==> src/rtl/i2s_tx_serializer.sv <==
// I2S / left-justified DAC transmitter: stereo pair FIFO feeding a slot serialiser
// driven by codec BCLK/LRCLK that are synchronised into the system clock domain.
module i2s_tx_serializer #(
   parameter int DATA_WIDTH = 24,
   parameter int SLOT_WIDTH = 32,
   parameter int FIFO_DEPTH = 4,
   parameter int I2S_MODE   = 1
) (
   input  logic                               i_clock,
   input  logic                               i_reset,
   input  logic                               i_codec_bit_clock,
   input  logic                               i_codec_lr_clock,
   output logic                               o_codec_dac_data,
   input  logic [DATA_WIDTH-1:0]              i_data_left,
   input  logic [DATA_WIDTH-1:0]              i_data_right,
   input  logic                               i_data_valid,
   output logic                               o_data_ready,
   output logic                               o_underflow,
   output logic [$clog2(FIFO_DEPTH+1)-1:0]    o_fifo_level
);

   localparam int CW = $clog2(SLOT_WIDTH+1);
   localparam int AW = $clog2(FIFO_DEPTH);
   localparam int LW = $clog2(FIFO_DEPTH+1);
   localparam logic [CW-1:0] SLOT_END = CW'(SLOT_WIDTH);
   localparam logic [LW-1:0] FULL_LVL = LW'(FIFO_DEPTH);

   typedef enum logic [1:0] {S_IDLE, S_LEFT, S_RIGHT} state_t;

   state_t r_state, w_state_nxt;

   logic r_bclk_meta, r_bclk_stable, r_bclk_delay, r_bclk_fall;
   logic r_lr_meta, r_lr_stable, r_lr_delay, r_lr_fall, r_lr_rise;

   logic [2*DATA_WIDTH-1:0] r_mem [FIFO_DEPTH];
   logic [AW-1:0]           r_wr_ptr, r_rd_ptr;
   logic [LW-1:0]           r_level;
   logic                    w_empty, w_full, w_push, w_pop;
   logic [2*DATA_WIDTH-1:0] w_head;

   logic [DATA_WIDTH-1:0]   r_shift, r_right_hold, w_new_sample;
   logic [CW-1:0]           r_cnt;
   logic                    r_dout, w_slot_start;

   // Three-flop synchronisers; edge flags are registered from stable/delay.
   always_ff @(posedge i_clock) begin
      if (i_reset) begin
         r_bclk_meta <= 1'b0; r_bclk_stable <= 1'b0; r_bclk_delay <= 1'b0; r_bclk_fall <= 1'b0;
         r_lr_meta   <= 1'b0; r_lr_stable   <= 1'b0; r_lr_delay   <= 1'b0;
         r_lr_fall   <= 1'b0; r_lr_rise     <= 1'b0;
      end else begin
         r_bclk_meta   <= i_codec_bit_clock;
         r_bclk_stable <= r_bclk_meta;
         r_bclk_delay  <= r_bclk_stable;
         r_bclk_fall   <= !r_bclk_stable & r_bclk_delay;
         r_lr_meta     <= i_codec_lr_clock;
         r_lr_stable   <= r_lr_meta;
         r_lr_delay    <= r_lr_stable;
         r_lr_fall     <= !r_lr_stable & r_lr_delay;
         r_lr_rise     <= r_lr_stable & !r_lr_delay;
      end
   end

   assign w_empty      = (r_level == '0);
   assign w_full       = (r_level == FULL_LVL);
   assign o_data_ready = !w_full & !i_reset;
   assign w_push       = i_data_valid & o_data_ready;
   assign w_pop        = r_lr_fall & !w_empty;
   assign w_head       = r_mem[r_rd_ptr];
   assign o_underflow  = r_lr_fall & w_empty & !i_reset;
   assign o_fifo_level = r_level;
   assign o_codec_dac_data = r_dout;

   always_ff @(posedge i_clock) begin
      if (w_push) r_mem[r_wr_ptr] <= {i_data_left, i_data_right};
   end

   always_ff @(posedge i_clock) begin
      if (i_reset) begin
         r_wr_ptr <= '0;
         r_rd_ptr <= '0;
         r_level  <= '0;
      end else begin
         if (w_push) r_wr_ptr <= r_wr_ptr + 1'b1;
         if (w_pop)  r_rd_ptr <= r_rd_ptr + 1'b1;
         case ({w_push, w_pop})
            2'b10:   r_level <= r_level + 1'b1;
            2'b01:   r_level <= r_level - 1'b1;
            default: r_level <= r_level;
         endcase
      end
   end

   always_ff @(posedge i_clock) begin
      if (i_reset) r_state <= S_IDLE;
      else         r_state <= w_state_nxt;
   end

   // A right-slot start is only honoured once a left slot has begun.
   always_comb begin
      w_state_nxt  = r_state;
      w_slot_start = 1'b0;
      w_new_sample = '0;
      if (r_lr_fall) begin
         w_state_nxt  = S_LEFT;
         w_slot_start = 1'b1;
         w_new_sample = w_pop ? w_head[2*DATA_WIDTH-1:DATA_WIDTH] : '0;
      end else if (r_lr_rise && (r_state != S_IDLE)) begin
         w_state_nxt  = S_RIGHT;
         w_slot_start = 1'b1;
         w_new_sample = r_right_hold;
      end
   end

   // Slot register shifts MSB-first; cnt tracks slot position so surplus BCLKs emit zeros.
   always_ff @(posedge i_clock) begin
      if (i_reset) begin
         r_dout       <= 1'b0;
         r_shift      <= '0;
         r_right_hold <= '0;
         r_cnt        <= '0;
      end else if (w_slot_start) begin
         if (r_lr_fall) r_right_hold <= w_pop ? w_head[DATA_WIDTH-1:0] : '0;
         if (I2S_MODE == 0) begin
            r_dout  <= w_new_sample[DATA_WIDTH-1];
            r_shift <= {w_new_sample[DATA_WIDTH-2:0], 1'b0};
            r_cnt   <= CW'(1);
         end else begin
            r_dout  <= 1'b0;
            r_shift <= w_new_sample;
            r_cnt   <= '0;
         end
      end else if (r_bclk_fall && (r_state != S_IDLE)) begin
         if (r_cnt < SLOT_END) begin
            r_dout  <= r_shift[DATA_WIDTH-1];
            r_shift <= {r_shift[DATA_WIDTH-2:0], 1'b0};
            r_cnt   <= r_cnt + 1'b1;
         end else begin
            r_dout  <= 1'b0;
         end
      end
   end

endmodule

==> config.mk <==
export PLATFORM = ihp-sg13g2
export DESIGN_NAME = i2s_tx_serializer
export DESIGN_NICKNAME = d
export VERILOG_FILES = /design/src/rtl/i2s_tx_serializer.sv
export SDC_FILE = /design/constraint.sdc
export NUM_CORES = 1
export LEC_CHECK = 0
export ABC_CLOCK_PERIOD_IN_PS = 1300
export BUFFER_PORTS_ARGS = -buffer_cell sg13g2_buf_2
export CAP_MARGIN = 20
export CORE_ASPECT_RATIO = 1.1
export CORE_UTILIZATION = 53
export DETAILED_ROUTE_END_ITERATION = 12
export PLACE_DENSITY = 0.72
export SLEW_MARGIN = 25
export SYNTH_ARGS = -nofsm -noshare
export SYNTH_HDL_FRONTEND = slang
export SYNTH_SLANG_ARGS = --single-unit
==> constraint.sdc <==
create_clock -name i_clock -period 1.3 [get_ports i_clock]
set_input_delay 0.13 -clock i_clock [delete_from_list [all_inputs] [get_ports i_clock]]
set_output_delay 0.13 -clock i_clock [all_outputs]
set_load 0.03 [all_outputs]
==> metrics.yaml, run 1 <==
run_status:
  status: "complete, no violations"
route:
  wire_per_inst_microns: 26.9
  antenna_left: 0
  drt_first_iter_violations: 262
  vias: 7114
  wl_microns: 33800
  drc: 0
  viasPerCell: 5.66
  dr.pass1.iters: 4
global_route:
  grt_max_degree: 9
  grt_pass1_vias: 7849
  grt_usage: 0.0793
  grt_pass1_wl_microns: 53500
  gr-total-overflow: 0
  antenna_found_initial: 0
synthesis:
  synth.distinct_cells: 30
  ys_ff_latch: 267
  yosys_warnings: 1
  ys.flop_type: "dfrbpq_1"
  syn-cell-area_sq_mm: 0.0221
  synth_top_area_frac: 0.591
  avgSynthCellArea_sq_um: 26.3
  yosysTopAreaCell: "dfrbpq_1"
  ys_seq_area_frac: 0.591
  synthTopCellsByArea: "dfrbpq_1 (59%), mux2_1 (18%), mux4_1 (8.3%)"
  syn_inst: 842
critical_path:
  crit_path_start_kind: "register"
  r2r_slack_ps: 90
  required_ps: 1470
  cp_max_fo: 8
  cp.arrival_ps: 1390
  critPathKind: "reg -> reg"
  end_kind: "register"
timing:
  rsz0062_at_grt: "no"
  setup_viol: 0
  hold_ws_ps: 38.6
  drv_fanout: 0
  skew_ps: 4.91
  setup_slack_ps: 87.1
  fin_crit_ps: 1210
  period_share: 0.933
  relSlewSlack: 0.857
  max_clock_freq_mhz: 824
  max_slew.worst_pin.slew_ps: 358
  drv_slew: 0
  finalHoldViolCount: 0
placed_design:
  place_ws_ps: -8.42
  dp_hpwl_microns: 25500
  finalWeightedCongestion: 0.479
  dp.cells: 1202
  dpl-instance-area_sq_mm: 0.0244
  io_buffer_count: 58
finish:
  multiInputGateArea_sq_mm: 0.00757
  num_antenna_cells: 0
  final_common_cell: "tiehi"
  regArea_sq_mm: 0.0131
  fin_nets: 1305
  layout_common_cells: "tiehi (267), dfrbpq_1 (266), mux2_1 (215)"
  instances_no_fill: 1257
  layout-drive-gt1-share: 0.126
  final_area_sq_mm: 0.0266
  n_fill_cell: 1884
  syn_to_final_growth_pct: 20.2
clocking:
  cts_root_buf: "buf_8"
  htreeDepth: 3
  insertion_delay_ps: 300
  clock_sinks: 267
  clockBufferDepth: 3
  cts_buffers: 43
  cts_tree: "done"
  clk_pin_slew_ps: 30
worst_hold_path:
  min_path_type: "in -> reg"
power_and_ir_drop:
  total_power_mw: 22.4
  p_per_area_mw_per_mm2: 844
  leakagePower_nw: 1100
  vdd_drop_max_mv: 9.78
die:
  rows: 56
  ioPinCount: 59
  die_height_microns: 249
  initial_utilization: 0.538
  nWellTaps: 0
  fp.dieW_microns: 230
  fp.dieArea_sq_mm: 0.0573
  core_sq_mm: 0.0412
run:
  drv_cap: 0
logic make-up after synthesis:
logic type	after synthesis	synth area share
other	1	0.000328
AOI/OAI and AO/OA	94	0.0472
muxes	263	0.259
buffers and inverters	129	0.0662
and+or+nand+nor	80	0.0306
xor gates and xnor gates	8	0.00525
DFF	267	0.591
metal layers:
metal	wire [microns]	track usage
Metal5	29	0
Metal4	228	0.000301
Metal3	15300	0.131
Metal2	18200	0.191
what timing repair did:
action | 4_1_cts | 5_1_grt
setup buffers | 1 | 2
endpoints found under the hold margin | 2 | 0
endpoints found under the setup margin | 17 | 93
hold buffers | 2 | 0
resized for setup | 0 | 2
pin swaps | 1 | 3
worst max-delay path, cell delays in order, from the launching register on:
cell and delay, ps:
dfrbpq_1 210, o21ai_1 170, buf_8 140, buf_1 160, mux2_1 200, o21ai_1 110
a221oi_1 90
power by group:
group          switching (mW)  internal [mW]
clock                    2.42           5.07
combinational           0.544           1.01
sequential              0.464           12.9
total                    3.43           19.0
cell type report:
type / count / area share
flip-flops and latches: 267 / 0.492
multi-input cells: 445 / 0.285
clock buffers: 50 / 0.0779
tie cells: 267 / 0.0729
repair buffers: 166 / 0.0597
inverters: 62 / 0.0127
cell usage after synthesis (13+ instances only):
master / n
buf_1: 17
dfrbpq_1: 267
nor2_1: 15
a221oi_1: 24
a22oi_1: 27
mux2_1: 215
buf_2: 13
mux4_1: 48
inv_1: 62
o21ai_1: 33
buf_4: 25
nand2_1: 27
registers in the layout, indices dropped and copies added, names as in the netlist, named ones only:
signal,flops
r_cnt,6
o_fifo_level,3
r_lr_delay,1
r_right_hold,24
r_wr_ptr,2
r_bclk_delay,1
o_codec_dac_data,1
r_bclk_fall,1
r_lr_rise,1
r_lr_stable,1
r_lr_fall,1
r_bclk_stable,1
r_rd_ptr,2
r_mem,192
r_lr_meta,1
r_bclk_meta,1
r_state,2
r_shift,24
through the flow:
stage	setup TNS, ps	utilization
2_1_floorplan	0	-
3_3_place_gp	0	0.594
3_5_place_dp	-14.9	0.594
4_1_cts	0	0.646
5_1_grt	0	0.646
6_report	0	0.646
worst paths after layout:
check | startpoint | depth (start not counted) | endpoint
max reg2reg | r_state[0]$_SDFFE_PP0P_ | 6 | r_shift[15]$_SDFFE_PP0P_
min reg2reg | r_bclk_stable$_SDFF_PP0_ | 1 | r_bclk_fall$_SDFF_PP0_
max | r_state[0]$_SDFFE_PP0P_ | 6 | r_shift[15]$_SDFFE_PP0P_
min | i_data_left[19] | 2 | r_mem[2][43]$_DFFE_PP_
No activity file was read; power rests on OpenSTA's default activity.
==> run 2, diff against run 1 <==
--- a/config.mk
+++ b/config.mk
@@ -9,9 +9,9 @@
 export BUFFER_PORTS_ARGS = -buffer_cell sg13g2_buf_2
 export CAP_MARGIN = 20
 export CORE_ASPECT_RATIO = 1.1
-export CORE_UTILIZATION = 53
+export CORE_UTILIZATION = 42
 export DETAILED_ROUTE_END_ITERATION = 12
-export PLACE_DENSITY = 0.72
+export PLACE_DENSITY = 0.59
 export SLEW_MARGIN = 25
 export SYNTH_ARGS = -nofsm -noshare
 export SYNTH_HDL_FRONTEND = slang
==> metrics.yaml, run 2 (synthesis results as in run 1) <==
route:
  viasPerCell: 5.73  # was 5.66
  vias: 7177  # was 7114
  drc: 0  # unchanged
  antenna_left: 0  # unchanged
  wire_per_inst_microns: 28.5  # was 26.9 microns
  wl_microns: 35700  # was 33800 microns
  dr.pass1.iters: 4  # unchanged
  drt_first_iter_violations: 294  # was 262
global_route:
  gr-total-overflow: 0  # unchanged
  grt_pass1_wl_microns: 55800  # was 53500 microns
  grt_usage: 0.0685  # was 0.0793
  grt_pass1_vias: 7930  # was 7849
  grt_max_degree: 9  # unchanged
  antenna_found_initial: 0  # unchanged
timing:
  finalHoldViolCount: 0  # unchanged
  relSlewSlack: 0.864  # was 0.857
  drv_slew: 0  # unchanged
  skew_ps: 10.9  # was 4.91 ps
  max_slew.worst_pin.slew_ps: 341  # was 358 ps
  setup_slack_ps: 75.1  # was 87.1 ps
  period_share: 0.942  # was 0.933
  drv_fanout: 0  # unchanged
  setup_viol: 0  # unchanged
  tns_ps: 0  # unchanged
  fin_crit_ps: 1220  # was 1210 ps
  rsz0062_at_grt: "no"  # unchanged
  max_clock_freq_mhz: 816  # was 824 MHz
finish:
  syn_to_final_growth_pct: 20.4  # was 20.2%
  num_antenna_cells: 0  # unchanged
  max_flop_register: "r_mem"  # unchanged
  layout-drive-gt1-share: 0.135  # was 0.126
  layout_common_cells: "dfrbpq_1 (267), tiehi (267), mux2_1 (215)"  # was tiehi (267), dfrbpq_1 (266), mux2_1 (215)
  multiInputGateArea_sq_mm: 0.00757  # unchanged
  final_area_sq_mm: 0.0266  # about the same
  top_regs: "r_mem (192), r_right_hold (24), r_shift (24)"  # unchanged
  largest_reg_flops: 192  # unchanged
  n_fill_cell: 2769  # was 1884
  regArea_sq_mm: 0.0131  # about the same
  fin_nets: 1300  # was 1305
die:
  nWellTaps: 0  # unchanged
  die_height_microns: 276  # was 249 microns
  core_sq_mm: 0.0520  # was 0.0412 sq mm
  rows: 63  # was 56
  ioPinCount: 59  # unchanged
  fp.dieW_microns: 254  # was 230 microns
  initial_utilization: 0.425  # was 0.538
  fp.dieArea_sq_mm: 0.0700  # was 0.0573 sq mm
critical_path:
  crit_path_start_kind: "register"  # unchanged
  required_ps: 1170  # was 1470 ps
  r2r-start: "o_fifo_level[2]$_SDFFE_PP0P_"  # was r_state[0]$_SDFFE_PP0P_
  cp_max_fo: 7  # was 8
  worst_r2r_endpoint: "r_mem[1][3]$_DFFE_PP_"  # was r_shift[15]$_SDFFE_PP0P_
  critPathKind: "reg -> out"  # was reg -> reg
  ff2ff_path_depth: 5  # was 6
  end_kind: "primary output"  # was register
  r2r_slack_ps: 140  # was 90 ps
  cp.arrival_ps: 1090  # was 1390 ps
run:
  drv_cap: 0  # unchanged
power_and_ir_drop:
  vdd_drop_max_mv: 30.0  # was 9.78 mV
  total_power_mw: 22.5  # was 22.4 mW
  leakagePower_nw: 1770  # was 1100 nW
  p_per_area_mw_per_mm2: 844  # about the same
placed_design:
  dpl-instance-area_sq_mm: 0.0245  # was 0.0244 sq mm
  place_ws_ps: 74.7  # was -8.42 ps
  io_buffer_count: 58  # unchanged
  finalWeightedCongestion: 0.463  # was 0.479
  dp_hpwl_microns: 27100  # was 25500 microns
clocking:
  cts_tree: "done"  # unchanged
  clock_sinks: 267  # unchanged
  clockBufferDepth: 3  # unchanged
  htreeDepth: 3  # unchanged
  cts_buffers: 43  # unchanged
  cts_root_buf: "buf_8"  # unchanged
  insertion_delay_ps: 310  # was 300 ps
  clk_pin_slew_ps: 30  # about the same
worst_hold_path:
  hold_end: "r_mem[3][3]$_DFFE_PP_"  # was r_mem[2][43]$_DFFE_PP_
  timing.hold.worst.start: "i_data_right[3]"  # was i_data_left[19]
  min_path_type: "in -> reg"  # unchanged
  hold_path_depth: 2  # unchanged
run_status:
  status: "complete, no violations"  # unchanged
run 2: cell types whose count changed in the layout (fill, tap and decap cells not counted), sizes merged:
| cell | previous run | this run |
|---|---|---|
| buf | 214 | 209 |
run 2: power breakdown:
part	internal, mW	total (mW)	switching (mW)
clock network	5.07	7.54	2.47
registers	12.9	13.4	0.450
logic	1.02	1.57	0.555
total	19.0	22.5	3.47
run 2: area by class of cell:
class	instances	area share
Clock buffer	50	0.0778
Inverter	62	0.0127
Multi-Input combinational cell	445	0.284
Sequential cell	267	0.491
Tie cell	267	0.0728
Timing Repair Buffer	161	0.0614
run 2: worst max-delay path by stage:
stage                                  from                       end  slack, ps  cells after the start
2_1_floorplan  o_fifo_level[0]$_SDFFE_PP0P_    r_mem[1][38]$_DFFE_PP_         80                      7
3_3_place_gp   o_fifo_level[1]$_SDFFE_PP0P_  r_shift[10]$_SDFFE_PP0P_         80                      6
3_5_place_dp   o_fifo_level[1]$_SDFFE_PP0P_   r_shift[4]$_SDFFE_PP0P_         70                      6
4_1_cts        o_fifo_level[1]$_SDFFE_PP0P_               o_underflow          5                      5
5_1_grt        o_fifo_level[1]$_SDFFE_PP0P_               o_underflow          3                      5
6_report       o_fifo_level[1]$_SDFFE_PP0P_               o_underflow         80                      5
run 2: metal layers:
layer   routed length, microns  GRT usage
Metal2                   19600      0.174
Metal3                   15500      0.107
Metal4                     577          0
Metal5                       0          0
run 2: per-stage QoR:
stage          cells   util  hold slack, ps
4_1_cts         1251  0.512            7.52
3_3_place_gp    1199  0.471             243
2_1_floorplan   1108      -             220
3_5_place_dp    1199  0.471             251
5_1_grt         1252  0.512            2.29
6_report        1252  0.512            34.4
run 2: timing repair:
item                                   in CTS  in global routing
endpoints found under the hold margin       2                  0
gates resized for setup                     2                  2
hold buffers                                2                  0
setup endpoints to repair                   1                  2
pin swaps                                   0                  1
setup buffers                               0                  1
run 2: worst max-delay path: stages, from the launching register on:
cell and delay, ps:
dfrbpq_1 180, buf_2 120, buf_4 110, nor4_1 140
buf_2 130, buf_2 120
==> run 3, diff against run 2 <==
--- a/config.mk
+++ b/config.mk
@@ -10,6 +10,7 @@
 export CAP_MARGIN = 20
 export CORE_ASPECT_RATIO = 1.1
 export CORE_UTILIZATION = 42
+export CTS_BUF_LIST = sg13g2_buf_8
 export DETAILED_ROUTE_END_ITERATION = 12
 export PLACE_DENSITY = 0.59
 export SLEW_MARGIN = 25
==> metrics.yaml, run 3 (synthesis results as in run 1) <==
route:
  viasPerCell: 5.69  # was 5.73
  dr.pass1.iters: 4  # unchanged
  drc: 0  # unchanged
  antenna_left: 0  # unchanged
  drt_first_iter_violations: 222  # was 294
  wire_per_inst_microns: 28.3  # was 28.5 microns
  wl_microns: 35400  # was 35700 microns
  vias: 7121  # was 7177
die:
  die_height_microns: 276  # unchanged
  fp.dieW_microns: 254  # unchanged
  rows: 63  # unchanged
  core_sq_mm: 0.0520  # unchanged
  fp.dieArea_sq_mm: 0.0700  # unchanged
  ioPinCount: 59  # unchanged
  nWellTaps: 0  # unchanged
  initial_utilization: 0.425  # unchanged
global_route:
  grt_util_metal3: 0.107  # about the same
  gr-usage-metal4: 0  # unchanged
  metal2_usage: 0.171  # was 0.174
  grt_usage: 0.0679  # was 0.0685
  grt_pass1_vias: 7907  # was 7930
  top_usage_layer: "Metal2"  # unchanged
  antenna_found_initial: 0  # unchanged
  grt_max_degree: 9  # unchanged
  gr-total-overflow: 0  # unchanged
  grt_pass1_wl_microns: 55400  # was 55800 microns
critical_path:
  r2r_slack_ps: 140  # about the same
  cp.arrival_ps: 1080  # was 1090 ps
  cp_max_fo: 7  # unchanged
  critPathKind: "reg -> out"  # unchanged
  r2r-start: "o_fifo_level[0]$_SDFFE_PP0P_"  # was o_fifo_level[2]$_SDFFE_PP0P_
  worstSetupStartpoint: "o_fifo_level[1]$_SDFFE_PP0P_"  # unchanged
  required_ps: 1170  # about the same
  end_kind: "primary output"  # unchanged
  crit_path_start_kind: "register"  # unchanged
timing:
  skew_ps: 9.58  # was 10.9 ps
  relSlewSlack: 0.866  # was 0.864
  max_slew.worst_pin.slew_ps: 337  # was 341 ps
  tns_ps: 0  # unchanged
  fin_crit_ps: 1210  # was 1220 ps
  setup_viol: 0  # unchanged
  drv_slew: 0  # unchanged
  rsz0062_at_grt: "no"  # unchanged
  setup_slack_ps: 91.7  # was 75.1 ps
  finalHoldViolCount: 0  # unchanged
  period_share: 0.929  # was 0.942
  max_clock_freq_mhz: 828  # was 816 MHz
  drv_fanout: 0  # unchanged
clocking:
  clock_sinks: 267  # unchanged
  htreeDepth: 3  # unchanged
  cts_buffers: 43  # unchanged
  clk_pin_slew_ps: 30  # about the same
  cts_root_buf: "buf_8"  # unchanged
  insertion_delay_ps: 280  # was 310 ps
  clockBufferDepth: 3  # unchanged
  cts_tree: "done"  # unchanged
finish:
  regArea_sq_mm: 0.0131  # unchanged
  multiInputGateArea_sq_mm: 0.00757  # unchanged
  largest_reg_flops: 192  # unchanged
  syn_to_final_growth_pct: 16.3  # was 20.4%
  max_flop_register: "r_mem"  # unchanged
  top_regs: "r_mem (192), r_right_hold (24), r_shift (24)"  # unchanged
  n_fill_cell: 2856  # was 2769
  num_antenna_cells: 0  # unchanged
  layout-drive-gt1-share: 0.135  # unchanged
  layout_common_cells: "dfrbpq_1 (267), tiehi (267), mux2_1 (215)"  # unchanged
  fin_nets: 1300  # unchanged
power_and_ir_drop:
  total_power_mw: 19.7  # was 22.5 mW
  vdd_drop_max_mv: 19.5  # was 30.0 mV
  p_per_area_mw_per_mm2: 768  # was 844 mW/mm^2
  leakagePower_nw: 1790  # was 1770 nW
placed_design:
  io_buffer_count: 58  # unchanged
  place_ws_ps: 74.7  # unchanged
  dp_hpwl_microns: 27100  # unchanged
  finalWeightedCongestion: 0.463  # unchanged
run_status:
  status: "complete, no violations"  # unchanged
run:
  drv_cap: 0  # unchanged
worst_hold_path:
  min_path_type: "in -> reg"  # unchanged
  timing.hold.worst.start: "i_reset"  # was i_data_right[3]
## run 3: cell count changes in the layout (fill, tap and decap cells not counted)
cell	previous run	this run
buf_8	14	54
buf_16	42	1
inv_4	0	1
## run 3: critical path, cell delays in order (launching register included)
cell	delay, ps
dfrbpq_1	180
buf_2	120
buf_4	110
nor4_1	140
buf_2	130
buf_2	120
## run 3: routing by layer
layer,vias up,wire [microns]
Metal1,3852,-
Metal2,3185,19500
Metal4,0,614
Metal5,-,0
Metal3,84,15300
## run 3: through the flow
step            util  hold WS, ps  instances  area [sq um]
2_1_floorplan      -          220       1108         24000
3_3_place_gp   0.471          243       1199         24500
3_5_place_dp   0.471          251       1199         24500
4_1_cts        0.494         29.2       1251         25700
5_1_grt        0.495         22.9       1252         25700
6_report       0.495         58.1       1252         25700
## run 3: cell type report
type | count | area share
Clock buffer | 49 | 0.0449
Clock inverter | 1 | 0.000423
Inverter | 62 | 0.0131
Multi-Input combinational cell | 445 | 0.294
Sequential cell | 267 | 0.508
Tie cell | 267 | 0.0753
Timing Repair Buffer | 161 | 0.0635
## run 3: repair_timing
action                                 CTS  global route
setup endpoints to repair                1             2
resized for setup                        2             2
setup buffers                            0             1
hold buffers                             2             0
pin swaps                                0             1
endpoints found under the hold margin    2             0
## run 3: final timing paths
path,cells after the start,to
setup reg to reg,6,r_mem[1][3]$_DFFE_PP_
setup / recovery,5,o_underflow
hold / removal,2,r_lr_delay$_SDFF_PP0_
hold reg to reg,1,r_bclk_fall$_SDFF_PP0_
## run 3: where the power goes
group | internal [mW] | switching [mW]
clock network | 2.78 | 2.05
logic | 1.02 | 0.552
registers | 12.9 | 0.446
